==> config.mk <==
export PLATFORM = ihp-sg13g2
export DESIGN_NAME = stopwatch_ctrl
export DESIGN_NICKNAME = d
export VERILOG_FILES = /design/src/rtl/stopwatch_ctrl.sv
export SDC_FILE = /design/constraint.sdc
export NUM_CORES = 1
export LEC_CHECK = 0
export BUFFER_PORTS_ARGS = -buffer_cell sg13g2_buf_2
export CAP_MARGIN = 0
export CORE_ASPECT_RATIO = 1.75
export CORE_MARGIN = 35
export CORE_UTILIZATION = 55
export CTS_CLUSTER_DIAMETER = 120
export DETAILED_ROUTE_END_ITERATION = 7
export PLACE_DENSITY = 0.75
export SETUP_SLACK_MARGIN = 0.1
export SYNTH_ARGS = -nofsm -noshare
export SYNTH_HDL_FRONTEND = slang
export SYNTH_SLANG_ARGS = --single-unit
==> constraint.sdc <==
create_clock -name clk_i -period 5.2 [get_ports clk_i]
set_input_delay 1.56 -clock clk_i [delete_from_list [all_inputs] [get_ports clk_i]]
set_output_delay 1.56 -clock clk_i [all_outputs]
set_load 0.005 [all_outputs]
==> src/rtl/stopwatch_ctrl.sv <==
// stopwatch_ctrl: front end of the stopwatch -- button conditioning, IDLE/RUN/PAUSE control,
//   and the prescaler that paces the cascaded BCD digit chain.
// Latency: raw button rise -> press pulse DEBOUNCE_CYC+3 clk (+1 async sampling); press -> state +1 clk.
// Backpressure: none; tick_o/cnt_clr_o are fire-and-forget single-cycle pulses to the digit chain.
//
// Ports:
//   clk_i      system clock (50 MHz nominal)
//   rst_i      asynchronous reset, active-high
//   btn_go_i   raw start/stop pushbutton, asynchronous to clk_i
//   btn_clr_i  raw clear pushbutton, asynchronous to clk_i
//   tick_o     one-cycle enable for the least-significant digit counter
//   cnt_clr_o  one-cycle synchronous clear for the whole digit chain
//   running_o  high while in RUN
//   paused_o   high while in PAUSE

// stopwatch_debounce: synchronise one raw button, debounce it, emit a one-cycle press pulse.
// Latency: clean raw rise -> press_o high DEBOUNCE_CYC+3 clk later.
// Backpressure: none; a held button yields exactly one pulse, releases yield none.
module stopwatch_debounce #(
    parameter int DEBOUNCE_CYC = 1000000
) (
    input  logic clk_i,
    input  logic rst_i,
    input  logic btn_i,
    output logic press_o
);

    localparam int            CW       = $clog2(DEBOUNCE_CYC);
    localparam logic [CW-1:0] CNT_LAST = CW'(DEBOUNCE_CYC - 1);

    logic          sync1_q;
    logic          sync2_q;
    logic          db_q;
    logic          db_d;
    logic          db_prev_q;
    logic [CW-1:0] cnt_q;
    logic [CW-1:0] cnt_d;
    logic          press_q;

    // The counter only runs while the synchronised level disagrees with the
    // accepted level; any agreeing cycle restarts the qualification window,
    // so a glitch shorter than DEBOUNCE_CYC cycles never flips db_q.
    always_comb begin
        db_d  = db_q;
        cnt_d = '0;
        if (sync2_q != db_q) begin
            if (cnt_q == CNT_LAST) begin
                db_d = ~db_q;
            end else begin
                cnt_d = cnt_q + CW'(1);
            end
        end
    end

    always_ff @(posedge clk_i or posedge rst_i) begin
        if (rst_i) begin
            sync1_q   <= 1'b0;
            sync2_q   <= 1'b0;
            db_q      <= 1'b0;
            cnt_q     <= '0;
            db_prev_q <= 1'b0;
            press_q   <= 1'b0;
        end else begin
            sync1_q   <= btn_i;
            sync2_q   <= sync1_q;
            db_q      <= db_d;
            cnt_q     <= cnt_d;
            db_prev_q <= db_q;
            // Rising edge of the accepted level only; release is silent.
            press_q   <= db_q & ~db_prev_q;
        end
    end

    assign press_o = press_q;

endmodule

module stopwatch_ctrl #(
    parameter int PRESCALE     = 500000,
    parameter int DEBOUNCE_CYC = 1000000
) (
    input  logic clk_i,
    input  logic rst_i,
    input  logic btn_go_i,
    input  logic btn_clr_i,
    output logic tick_o,
    output logic cnt_clr_o,
    output logic running_o,
    output logic paused_o
);

    localparam int            PW         = $clog2(PRESCALE);
    localparam logic [PW-1:0] PRESC_LAST = PW'(PRESCALE - 1);

    typedef enum logic [1:0] {
        ST_IDLE  = 2'd0,
        ST_RUN   = 2'd1,
        ST_PAUSE = 2'd2
    } state_t;

    logic          go_p;
    logic          clr_p;
    state_t        state_q;
    logic [PW-1:0] presc_q;
    logic [PW-1:0] presc_d;
    logic          presc_last;
    logic          cnt_clr_q;
    logic          running_q;
    logic          paused_q;

    stopwatch_debounce #(
        .DEBOUNCE_CYC (DEBOUNCE_CYC)
    ) u_db_go (
        .clk_i   (clk_i),
        .rst_i   (rst_i),
        .btn_i   (btn_go_i),
        .press_o (go_p)
    );

    stopwatch_debounce #(
        .DEBOUNCE_CYC (DEBOUNCE_CYC)
    ) u_db_clr (
        .clk_i   (clk_i),
        .rst_i   (rst_i),
        .btn_i   (btn_clr_i),
        .press_o (clr_p)
    );

    // Prescaler advances only in RUN, so PAUSE freezes it and a resume
    // continues the partially elapsed tick period rather than restarting it.
    always_comb begin
        presc_last = (presc_q == PRESC_LAST);
        presc_d    = presc_q;
        if (state_q == ST_RUN) begin
            presc_d = presc_last ? '0 : presc_q + PW'(1);
        end
    end

    // The prescaler step is taken before the state decision, so a go press on
    // the terminal RUN cycle still lets that cycle's tick count and the wrap to
    // 0 is what PAUSE holds. Clear is evaluated first so it beats a
    // simultaneous go press.
    always_ff @(posedge clk_i or posedge rst_i) begin
        if (rst_i) begin
            state_q   <= ST_IDLE;
            presc_q   <= '0;
            cnt_clr_q <= 1'b0;
            running_q <= 1'b0;
            paused_q  <= 1'b0;
        end else begin
            cnt_clr_q <= 1'b0;
            presc_q   <= presc_d;
            if (clr_p) begin
                state_q   <= ST_IDLE;
                presc_q   <= '0;
                cnt_clr_q <= 1'b1;
                running_q <= 1'b0;
                paused_q  <= 1'b0;
            end else begin
                case (state_q)
                    ST_IDLE: begin
                        if (go_p) begin
                            state_q   <= ST_RUN;
                            presc_q   <= '0;
                            running_q <= 1'b1;
                            paused_q  <= 1'b0;
                        end
                    end
                    ST_RUN: begin
                        if (go_p) begin
                            state_q   <= ST_PAUSE;
                            running_q <= 1'b0;
                            paused_q  <= 1'b1;
                        end
                    end
                    ST_PAUSE: begin
                        if (go_p) begin
                            state_q   <= ST_RUN;
                            running_q <= 1'b1;
                            paused_q  <= 1'b0;
                        end
                    end
                    default: begin
                        // Unused encoding: fall back to a clean IDLE.
                        state_q   <= ST_IDLE;
                        presc_q   <= '0;
                        running_q <= 1'b0;
                        paused_q  <= 1'b0;
                    end
                endcase
            end
        end
    end

    assign tick_o    = (state_q == ST_RUN) && presc_last;
    assign cnt_clr_o = cnt_clr_q;
    assign running_o = running_q;
    assign paused_o  = paused_q;

endmodule

==> flow_metrics.env, run 1 <==
export IMPL_outcome="finished, violations left"
export IMPL_violations="max-fanout violations"
export IMPL_clock_latency_ns=0.33
export IMPL_power_leakage_nw=275
export IMPL_number_of_vias_in_the_routed_layout=2147
export IMPL_finalSetupViolCount=0
export IMPL_gpl_final_weighted_congestion=0.472
export IMPL_number_of_antenna_repair_diodes=0
export IMPL_synthesis_nets=321
export IMPL_grt_setup_unrepaired="no"
export IMPL_critical_path_peak_fanout=8
export IMPL_final_min_clock_period_ns=3.01
export IMPL_drt_total_wl_mm=7.57
export IMPL_clock_tree_buffer_depth=2
export IMPL_final_layout_size_suffix_gt1_share_pct=8.66
export IMPL_leading_area_contributor_after_synthesis="dfrbpq_1"
export IMPL_critPathArrivalTime_ns=1.45
export IMPL_synthMostInstantiatedCell="dfrbpq_1"
export IMPL_antenna_violating_nets_post_route=0
export IMPL_finalSetupTns_ns=0
export IMPL_cts_inserted_buffers=17
export IMPL_die_area_um2=31000
export IMPL_end_kind="primary output"
export IMPL_overflow=0
export IMPL_synthesis_instances=317
export IMPL_synth_yosys_warnings=1
export IMPL_cts_post_setup_buffers_inserted=0
export IMPL_floorplan_io_pins=8
export IMPL_grt_use_total_pct=3.62
export IMPL_core_region_area_um2=10400
export IMPL_cts_sinks=72
export IMPL_synthFlopType="dfrbpq_1"
export IMPL_first_global_vias=2125
export IMPL_ys_ff_latch=72
export IMPL_drt_drc_violations_left=0
export IMPL_worst_endpoint_required_ns=3.64
export IMPL_area_growth_pct=9.26
export IMPL_synth_top_area_share_pct=58.8
export IMPL_port_buffers=7
export IMPL_clock_tree_from_tritoncts="built"
export IMPL_hp_class="reg2reg"
export IMPL_power_dens_cells_nw_per_um2=175
export IMPL_synth_area_top_cells="dfrbpq_1, nor2_1, xnor2_1, xor2_1, nand4_1"
export IMPL_place_hpwl_mm=5.76
export IMPL_critPathKind="reg2out"
export IMPL_design_power_total_w=0.00115
export IMPL_synth_top_cells_by_count="dfrbpq_1, nor2_1, xnor2_1"
export IMPL_die_width_um=149
export IMPL_finish_net_count=356
export IMPL_post_cts_hold_buffer_count=0
export IMPL_cts_root_buf="buf_4"
export IMPL_largest_net_degree_at_the_start_of_global_routing=17
export IMPL_worst_slew_pin_slew_ns=0.438
export IMPL_floorplan_rows=35
export IMPL_worst_ir_drop_vdd_v=0.00115
export IMPL_pins_over_their_fanout_limit=1
export IMPL_fmax_mhz=332
export IMPL_wire_per_inst_um=21.1
export IMPL_fraction_of_the_cycle_the_final_worst_path_needs_pct=58.0
export IMPL_grt_antenna_before_repair=0
export IMPL_synth_lib_cells_used_distinct=28
export IMPL_syn_area_per_cell_um2=18.9
export IMPL_initial_core_util_pct=57.6
export IMPL_final_max_slew_viol_count=0
export IMPL_number_of_gates_resized_after_cts=0
export IMPL_taps=0
export IMPL_sequential_cell_area_fraction_in_the_yosys_report_pct=58.8
export IMPL_synthesized_area_um2=6000
export IMPL_drv_max_cap_violation_count=0
export IMPL_chipHeight_um=208
export IMPL_drtPass1Iterations=4
export IMPL_postLayoutCoreUtil_pct=62.9
export IMPL_hold_viol_final=0
export IMPL_vias_per_cell=6.00
export IMPL_global_route_wire_length_before_repair_mm=12.6
export IMPL_critical_path_startpoint_type="flop"
export IMPL_timing_slew_headroom_pct=82.5
export IMPL_worst_setup_hold_path_clk_slew_ns=0.03
export IMPL_clock_skew_final_ns=0.00383
export IMPL_detail_route_iter0_violations=78
export IMPL_h_tree_depth=4
==> flip-flops by register name (all words and copies together), names as in the netlist <==
name                cells
u_db_clr.cnt_q         20
u_db_go.cnt_q          20
presc_q                19
cnt_clr_o               1
paused_o                1
running_o               1
u_db_clr.db_prev_q      1
u_db_clr.db_q           1
u_db_clr.press_o        1
u_db_clr.sync1_q        1
u_db_clr.sync2_q        1
u_db_go.db_prev_q       1
u_db_go.db_q            1
u_db_go.press_o         1
u_db_go.sync1_q         1
u_db_go.sync2_q         1
==> where the power goes <==
group          switching, W  total (W)  internal [W]
Combinational     0.0000108  0.0000155    0.00000461
Sequential       0.00000295   0.000756      0.000753
Clock              0.000141   0.000377      0.000236
Total              0.000154    0.00115      0.000994
==> cells in the final DEF (no fill, tap or decap), drive strengths merged, types with 3 or more instances in the layout <==
cell,instances
xnor2,28
xor2,27
buf,39
nor2,63
nand3,17
o21ai,4
nand2,14
a21oi,5
inv,27
nor3,7
nand4,18
nor2b,4
or3,3
dfrbpq,72
mux2,3
nor4,12
nand2b,7
==> final cells by class <==
cell class	count	area, µm²
Timing Repair Buffer	22	172
Inverter	19	103
Multi-Input combinational cell	220	2310
Clock inverter	8	43.5
Clock buffer	17	392
Fill cell	510	3860
Sequential cell	72	3530
==> metal layers <==
| metal | GRT usage, % | wire (µm) | vias up | share of wire [%] |
|---|---|---|---|---|
| Metal1 | - | - | 1193 | - |
| Metal2 | 10.3 | 4830 | 921 | 64 |
| Metal3 | 4.77 | 2580 | 33 | 34 |
| Metal4 | 0 | 154 | 0 | 2.0 |
| Metal5 | 0 | 0 | - | 0 |
==> worst max-delay path, stage by stage (launching register included) <==
cell and delay [ns]:
dfrbpq_1 0.25, nand3b_1 0.24, nor3_1 0.32, and4_1 0.23, buf_2 0.09
==> logic make-up after synthesis <==
family / synth area share [%]
and+or+nand+nor: 23.0
DFF: 58.8
xor gates and xnor gates: 13.3
buffers and inverters: 2.60
AOI/OAI and AO/OA: 1.36
muxes: 0.938
==> through the flow <==
step | instances | setup WS, ns | hold WS [ns] | cell area [µm²]
finish | 358 | 2.19 | 0.195 | 6550
global route | 358 | 2.06 | 0.210 | 6550
CTS | 358 | 2.16 | 0.199 | 6550
detailed placement | 333 | 2.53 | 0.184 | 6120
global placement | 333 | 2.57 | 0.185 | 6120
floorplan | 317 | 2.18 | 0.184 | 6000
==> final timing paths <==
path	startpoint	end	slack, ns	cells after the start
max	running_o	tick_o	2.19	4
min	u_db_clr.sync1_q	u_db_clr.sync2_q	0.19	0
max reg2reg	u_db_go.cnt_q[0]	u_db_go.cnt_q[18]	3.69	5
min reg2reg	u_db_clr.sync1_q	u_db_clr.sync2_q	0.19	0
max in group asynchronous	rst_i	presc_q[15]	2.96	5
min in group asynchronous	rst_i	u_db_clr.sync1_q	1.54	2
Power figures use the tool's default switching activity.
==> run 2: changes to the inputs <==
--- a/config.mk
+++ b/config.mk
@@ -9,10 +9,10 @@
 export CAP_MARGIN = 0
 export CORE_ASPECT_RATIO = 1.75
 export CORE_MARGIN = 35
-export CORE_UTILIZATION = 55
+export CORE_UTILIZATION = 54
 export CTS_CLUSTER_DIAMETER = 120
 export DETAILED_ROUTE_END_ITERATION = 7
-export PLACE_DENSITY = 0.75
+export PLACE_DENSITY = 0.77
 export SETUP_SLACK_MARGIN = 0.1
 export SYNTH_ARGS = -nofsm -noshare
 export SYNTH_HDL_FRONTEND = slang
==> constraint.sdc (replaced) <==
create_clock -name clk_i -period 2.4 [get_ports clk_i]
set_input_delay 0.72 -clock clk_i [delete_from_list [all_inputs] [get_ports clk_i]]
set_output_delay 0.72 -clock clk_i [all_outputs]
set_load 0.005 [all_outputs]
==> run 2 against run 1 <==
Net effect:
- count of clock-buffer cells in the layout unchanged
- the flow still finishes with violations (max-fanout violations)
- sequential share of layout area decreased by 0.18 points
- via count rose by 0.84%
- design area is 0.33% higher
- critical path depth stayed put
- critical path type unchanged
- register-to-register slack got worse by 2.8 ns
==> flow_metrics.env, run 2 (synthesis gave the netlist of run 1 again) <==
export IMPL_crit_chain="nand3b_1 -> nor3_2 -> and4_1 -> buf_2"
export IMPL_cts_root_buf="buf_4"
export IMPL_power_leakage_nw=295
export IMPL_floorplan_io_pins=8
export IMPL_placed_cell_area_um2=6130
export IMPL_worst_path_largest_cell_delay_ns=0.26
export IMPL_critical_path_startpoint_type="flop"
export IMPL_initial_core_util_pct=55.6
export IMPL_family_with_the_most_delay_on_the_worst_path="simple AND/OR/NAND/NOR gates"
export IMPL_cts_sinks=72
export IMPL_place_hpwl_mm=5.55
export IMPL_overflow=0
export IMPL_area_growth_pct=9.62
export IMPL_port_buffers=7
export IMPL_worst_endpoint_required_ns=1.68
export IMPL_wl_metal3_mm=2.67
export IMPL_global_route_wire_length_before_repair_mm=12.6
export IMPL_pins_over_their_fanout_limit=1
export IMPL_worst_ir_drop_vdd_v=0.00263
export IMPL_crit_path_top_delay_cell="nand3b_1"
export IMPL_power_dens_cells_nw_per_um2=380
export IMPL_cts_inserted_buffers=17
export IMPL_critPathKind="reg2out"
export IMPL_path_buf_inv=1
export IMPL_violations="max-fanout violations"
export IMPL_timing_slew_headroom_pct=83.8
export IMPL_core_region_area_um2=10800
export IMPL_finish_net_count=358
export IMPL_place_detailed_instances=335
export IMPL_final_min_clock_period_ns=2.07
export IMPL_largest_net_degree_at_the_start_of_global_routing=17
export IMPL_die_area_um2=31300
export IMPL_finalSetupTns_ns=0
export IMPL_critPathArrivalTime_ns=1.35
export IMPL_wl_metal4_um=52
export IMPL_gpl_final_weighted_congestion=0.468
export IMPL_post_cts_hold_buffer_count=0
export IMPL_vias_per_cell=6.01
export IMPL_clock_tree_buffer_depth=2
export IMPL_multi_input_combinational_cell_area_um2=2320
export IMPL_fmax_mhz=483
export IMPL_hp_class="reg2reg"
export IMPL_final_max_slew_viol_count=0
export IMPL_outcome="finished, violations left"
export IMPL_clock_skew_final_ns=0.00189
export IMPL_layout_common_cells="dfrbpq_1, nor2_1, xnor2_1, inv_1, xor2_1"
export IMPL_drt_drc_violations_left=0
export IMPL_grt_use_total_pct=3.47
export IMPL_grt_antenna_before_repair=0
export IMPL_floorplan_rows=36
export IMPL_clock_tree_from_tritoncts="built"
export IMPL_grt_setup_unrepaired="no"
export IMPL_whs_ns=0.193
export IMPL_end_kind="primary output"
export IMPL_worst_slew_pin_slew_ns=0.406
export IMPL_clock_latency_ns=0.33
export IMPL_taps=0
export IMPL_die_width_um=150
export IMPL_first_global_vias=2205
export IMPL_drv_max_cap_violation_count=0
export IMPL_chipHeight_um=209
export IMPL_worst_setup_hold_path_clk_slew_ns=0.03
export IMPL_final_seq_area_um2=3530
export IMPL_layout_top_registers="u_db_clr.cnt_q: 20 flops, u_db_go.cnt_q: 20 flops, presc_q: 19 flops"
export IMPL_drtPass1Iterations=4
export IMPL_number_of_vias_in_the_routed_layout=2165
export IMPL_wire_per_inst_um=20.7
export IMPL_final_design_area_no_fill_um2=6570
export IMPL_number_of_antenna_repair_diodes=0
export IMPL_final_layout_size_suffix_gt1_share_pct=8.89
export IMPL_critical_path_peak_fanout=8
export IMPL_detail_route_iter0_violations=45
export IMPL_h_tree_depth=4
export IMPL_drt_total_wl_mm=7.46
export IMPL_fin_ws_ns=0.328
export IMPL_finalSetupViolCount=0
export IMPL_most_common_cell_after_layout_fill_and_taps_aside="dfrbpq_1"
export IMPL_wirelength_metal2_mm=4.73
export IMPL_antenna_violating_nets_post_route=0
export IMPL_filler_cell_count=550
export IMPL_dpl_worst_slack_ns=0.554
export IMPL_hold_viol_final=0
export IMPL_fraction_of_the_cycle_the_final_worst_path_needs_pct=86.3
export IMPL_instances_no_fill=360
==> run 2: changes by cell type in the layout (fill, tap and decap cells not counted) <==
cell and change:
buf_1 +2, nor3_1 -1, nor3_2 +1
==> run 2: worst paths after layout <==
kind | from | end | slack (ns) | depth (start not counted)
min in group asynchronous | rst_i | cnt_clr_o | 0.73 | 2
setup / recovery | running_o | tick_o | 0.33 | 4
hold / removal | u_db_clr.sync1_q | u_db_clr.sync2_q | 0.19 | 0
hold reg to reg | u_db_clr.sync1_q | u_db_clr.sync2_q | 0.19 | 0
setup reg to reg | u_db_go.cnt_q[0] | u_db_go.cnt_q[18] | 0.91 | 5
max in group asynchronous | rst_i | presc_q[9] | 1.17 | 4
==> run 2: worst reg2reg max path: cells and delay by family (launching register included) <==
family / cells / stage delay, ns
and+or+nand+nor: 4 / 1.01
DFF: 1 / 0.23
xor gates and xnor gates: 1 / 0.12
==> run 2: per-layer routing <==
metal,up-vias,part of all wire [%],global-route usage (%)
Metal1,1193,-,-
Metal2,950,63,9.40
Metal4,0,0.70,0
Metal5,-,0,0
Metal3,22,36,4.88
==> run 2: power by group <==
| group | switching, W | internal [W] |
|---|---|---|
| sequential | 0.00000624 | 0.00163 |
| clock | 0.000311 | 0.000511 |
| combinational | 0.0000242 | 0.0000105 |
==> run 2: timing repair <==
| item | CTS | global route |
|---|---|---|
| setup buffers | 0 | 0 |
| gates resized for setup | 0 | 1 |
| setup endpoints to repair | 0 | 1 |
==> run 2: final cells by class <==
| cell class | instances | share of cell area, % |
|---|---|---|
| clock buffers | 17 | 5.96 |
| clock inverters | 8 | 0.662 |
| inverters | 19 | 1.57 |
| multi-input cells | 220 | 35.3 |
| flip-flops and latches | 72 | 53.7 |
| repair buffers | 24 | 2.84 |
==> run 2: stage by stage <==
step                power (W)  util [%]
finish                0.00250      61.0
global route          0.00257      61.0
CTS                   0.00251      60.9
detailed placement    0.00169      56.9
global placement      0.00169      56.9
floorplan             0.00168         -
==> run 3: changes to the inputs <==
--- a/config.mk
+++ b/config.mk
@@ -9,11 +9,12 @@
 export CAP_MARGIN = 0
 export CORE_ASPECT_RATIO = 1.75
 export CORE_MARGIN = 35
-export CORE_UTILIZATION = 54
+export CORE_UTILIZATION = 55
 export CTS_CLUSTER_DIAMETER = 120
 export DETAILED_ROUTE_END_ITERATION = 7
-export PLACE_DENSITY = 0.77
+export PLACE_DENSITY = 0.75
 export SETUP_SLACK_MARGIN = 0.1
 export SYNTH_ARGS = -nofsm -noshare
 export SYNTH_HDL_FRONTEND = slang
 export SYNTH_SLANG_ARGS = --single-unit
+export TNS_END_PERCENT = 10
==> constraint.sdc (replaced) <==
create_clock -name clk_i -period 2.45 [get_ports clk_i]
set_input_delay 0.735 -clock clk_i [delete_from_list [all_inputs] [get_ports clk_i]]
set_output_delay 0.735 -clock clk_i [all_outputs]
set_load 0.005 [all_outputs]
==> run 3 against run 2 <==
Net effect:
- the flow still finishes with violations (max-fanout violations)
- global-route usage up 0.35 points
- non-clock buffer count increased by 1
- final cell count grew 0.28%
- core utilization grew 2.2 points
- power shrank 1.9%
- first-iteration DRC count increased to 2.9 times the previous value
- register-to-register slack improved by 0.02 ns
- routed wire length increased by 5.8%
- critical path depth did not move
==> flow_metrics.env, run 3 (synthesis gave the netlist of run 1 again) <==
export IMPL_pwr_share_clk_pct=33.0
export IMPL_h_tree_depth=4
export IMPL_vias_per_cell=6.24
export IMPL_overflow=0
export IMPL_floorplan_rows=35
export IMPL_drtPass1Iterations=5
export IMPL_whs_path_depth=0
export IMPL_post_cts_hold_buffer_count=0
export IMPL_gpl_final_weighted_congestion=0.470
export IMPL_r2r_worst_path_cells=5
export IMPL_drt_total_wl_mm=7.89
export IMPL_initial_core_util_pct=57.6
export IMPL_place_hpwl_mm=5.80
export IMPL_number_of_antenna_repair_diodes=0
export IMPL_largest_net_degree_at_the_start_of_global_routing=17
export IMPL_hold_viol_final=0
export IMPL_pwr_share_comb_pct=1.4
export IMPL_finalSetupViolCount=0
export IMPL_seq_power_share_pct=65.5
export IMPL_power_share_switching_pct=13.8
export IMPL_power_dens_cells_nw_per_um2=372
export IMPL_critPathArrivalTime_ns=1.44
export IMPL_clock_tree_from_tritoncts="built"
export IMPL_finalSetupTns_ns=0
export IMPL_cts_post_setup_buffers_inserted=0
export IMPL_critPathKind="reg2out"
export IMPL_worst_path_largest_cell_delay_ns=0.31
export IMPL_final_max_slew_viol_count=0
export IMPL_crit_chain="nand3b_1 -> nor3_1 -> and4_1 -> buf_2"
export IMPL_area_growth_pct=9.68
export IMPL_outcome="finished, violations left"
export IMPL_chipHeight_um=208
export IMPL_layout_common_cells="dfrbpq_1, nor2_1, xnor2_1, inv_1, xor2_1"
export IMPL_placed_cell_area_um2=6140
export IMPL_worst_slew_pin_slew_ns=0.423
export IMPL_final_layout_size_suffix_gt1_share_pct=9.14
export IMPL_die_area_um2=31000
export IMPL_final_min_clock_period_ns=2.17
export IMPL_grt_use_total_pct=3.81
export IMPL_grt_setup_unrepaired="no"
export IMPL_power_leakage_nw=275
export IMPL_most_common_cell_after_layout_fill_and_taps_aside="dfrbpq_1"
export IMPL_first_global_vias=2280
export IMPL_grt_antenna_before_repair=0
export IMPL_cts_root_buf="buf_4"
export IMPL_cts_sinks=72
export IMPL_antenna_violating_nets_post_route=0
export IMPL_floorplan_io_pins=8
export IMPL_clock_latency_ns=0.33
export IMPL_filler_cell_count=498
export IMPL_wire_per_inst_um=21.9
export IMPL_clock_tree_buffer_depth=2
export IMPL_violations="max-fanout violations"
export IMPL_die_width_um=149
export IMPL_number_of_gates_resized_after_cts=0
export IMPL_hp_class="reg2reg"
export IMPL_final_design_area_no_fill_um2=6580
export IMPL_cts_inserted_buffers=17
export IMPL_port_buffers=7
export IMPL_fmax_mhz=460
export IMPL_critical_path_startpoint_type="flop"
export IMPL_clock_skew_final_ns=0.00714
export IMPL_crit_path_top_delay_cell="nor3_1"
export IMPL_core_region_area_um2=10400
export IMPL_worst_ir_drop_vdd_v=0.00602
export IMPL_timing_reg2reg_setup_slack_ns=0.93
export IMPL_worst_setup_hold_path_clk_slew_ns=0.03
export IMPL_p_switching_w=0.000338
export IMPL_power_internal_w=0.00211
export IMPL_global_route_wire_length_before_repair_mm=13.3
export IMPL_drt_drc_violations_left=0
export IMPL_pins_over_their_fanout_limit=1
export IMPL_timing_slew_headroom_pct=83.1
export IMPL_finish_net_count=359
export IMPL_taps=0
export IMPL_fraction_of_the_cycle_the_final_worst_path_needs_pct=88.7
export IMPL_critical_path_peak_fanout=8
export IMPL_worst_endpoint_required_ns=1.71
export IMPL_layout_top_registers="u_db_clr.cnt_q: 20 flops, u_db_go.cnt_q: 20 flops, presc_q: 19 flops"
export IMPL_end_kind="primary output"
export IMPL_detail_route_iter0_violations=132
export IMPL_number_of_vias_in_the_routed_layout=2254
export IMPL_drv_max_cap_violation_count=0
-- run 3: layout make-up --
class | instances | area, µm² | area share [%]
repair buffers | 25 | 198 | 3.01
clock buffers | 17 | 392 | 5.96
flip-flops and latches | 72 | 3530 | 53.6
clock inverters | 8 | 43.5 | 0.662
inverters | 19 | 103 | 1.57
multi-input cells | 220 | 2310 | 35.2
-- run 3: worst paths after layout --
check,start,to
setup reg to reg,presc_q[5],presc_q[16]
setup / recovery,running_o,tick_o
max in group asynchronous,rst_i,presc_q[0]
hold / removal,u_db_clr.sync1_q,u_db_clr.sync2_q
min in group asynchronous,rst_i,u_db_clr.cnt_q[9]
hold reg to reg,u_db_clr.sync1_q,u_db_clr.sync2_q
-- run 3: per-layer routing --
metal	global-route usage, %	wire length [µm]	up-vias	part of all wire, %
Metal2	11.0	4820	1014	61
Metal1	-	-	1198	-
Metal4	0	163	4	2.1
Metal3	4.96	2890	38	37
Metal5	0	13	-	0.16
-- run 3: worst max-delay path, delay by kind of cell (launching register included) --
kind,cells,cell delay [ns]
buf+inv,1,0.09
flops,1,0.25
simple gates,3,0.77
-- run 3: stage by stage --
stage / utilization, % / hold slack [ns] / setup WS (ns) / total power (W) / instances
4_1_cts: 63.2 / 0.197 / 0.246 / 0.00246 / 361
3_5_place_dp: 59.0 / 0.189 / 0.598 / 0.00166 / 336
2_1_floorplan: - / 0.184 / 0.253 / 0.00164 / 317
6_report: 63.2 / 0.196 / 0.276 / 0.00245 / 361
3_3_place_gp: 59.0 / 0.186 / 0.642 / 0.00166 / 336
5_1_grt: 63.2 / 0.202 / 0.119 / 0.00252 / 361
-- run 3: power by group through the flow --
stage	sequential [W]	clock, W	combinational [W]
floorplan	0.00162	0	0.0000224
global placement	0.00162	0	0.0000346
detailed placement	0.00162	0	0.0000356
CTS	0.00160	0.000823	0.0000358
global route	0.00160	0.000875	0.0000393
finish	0.00160	0.000809	0.0000349
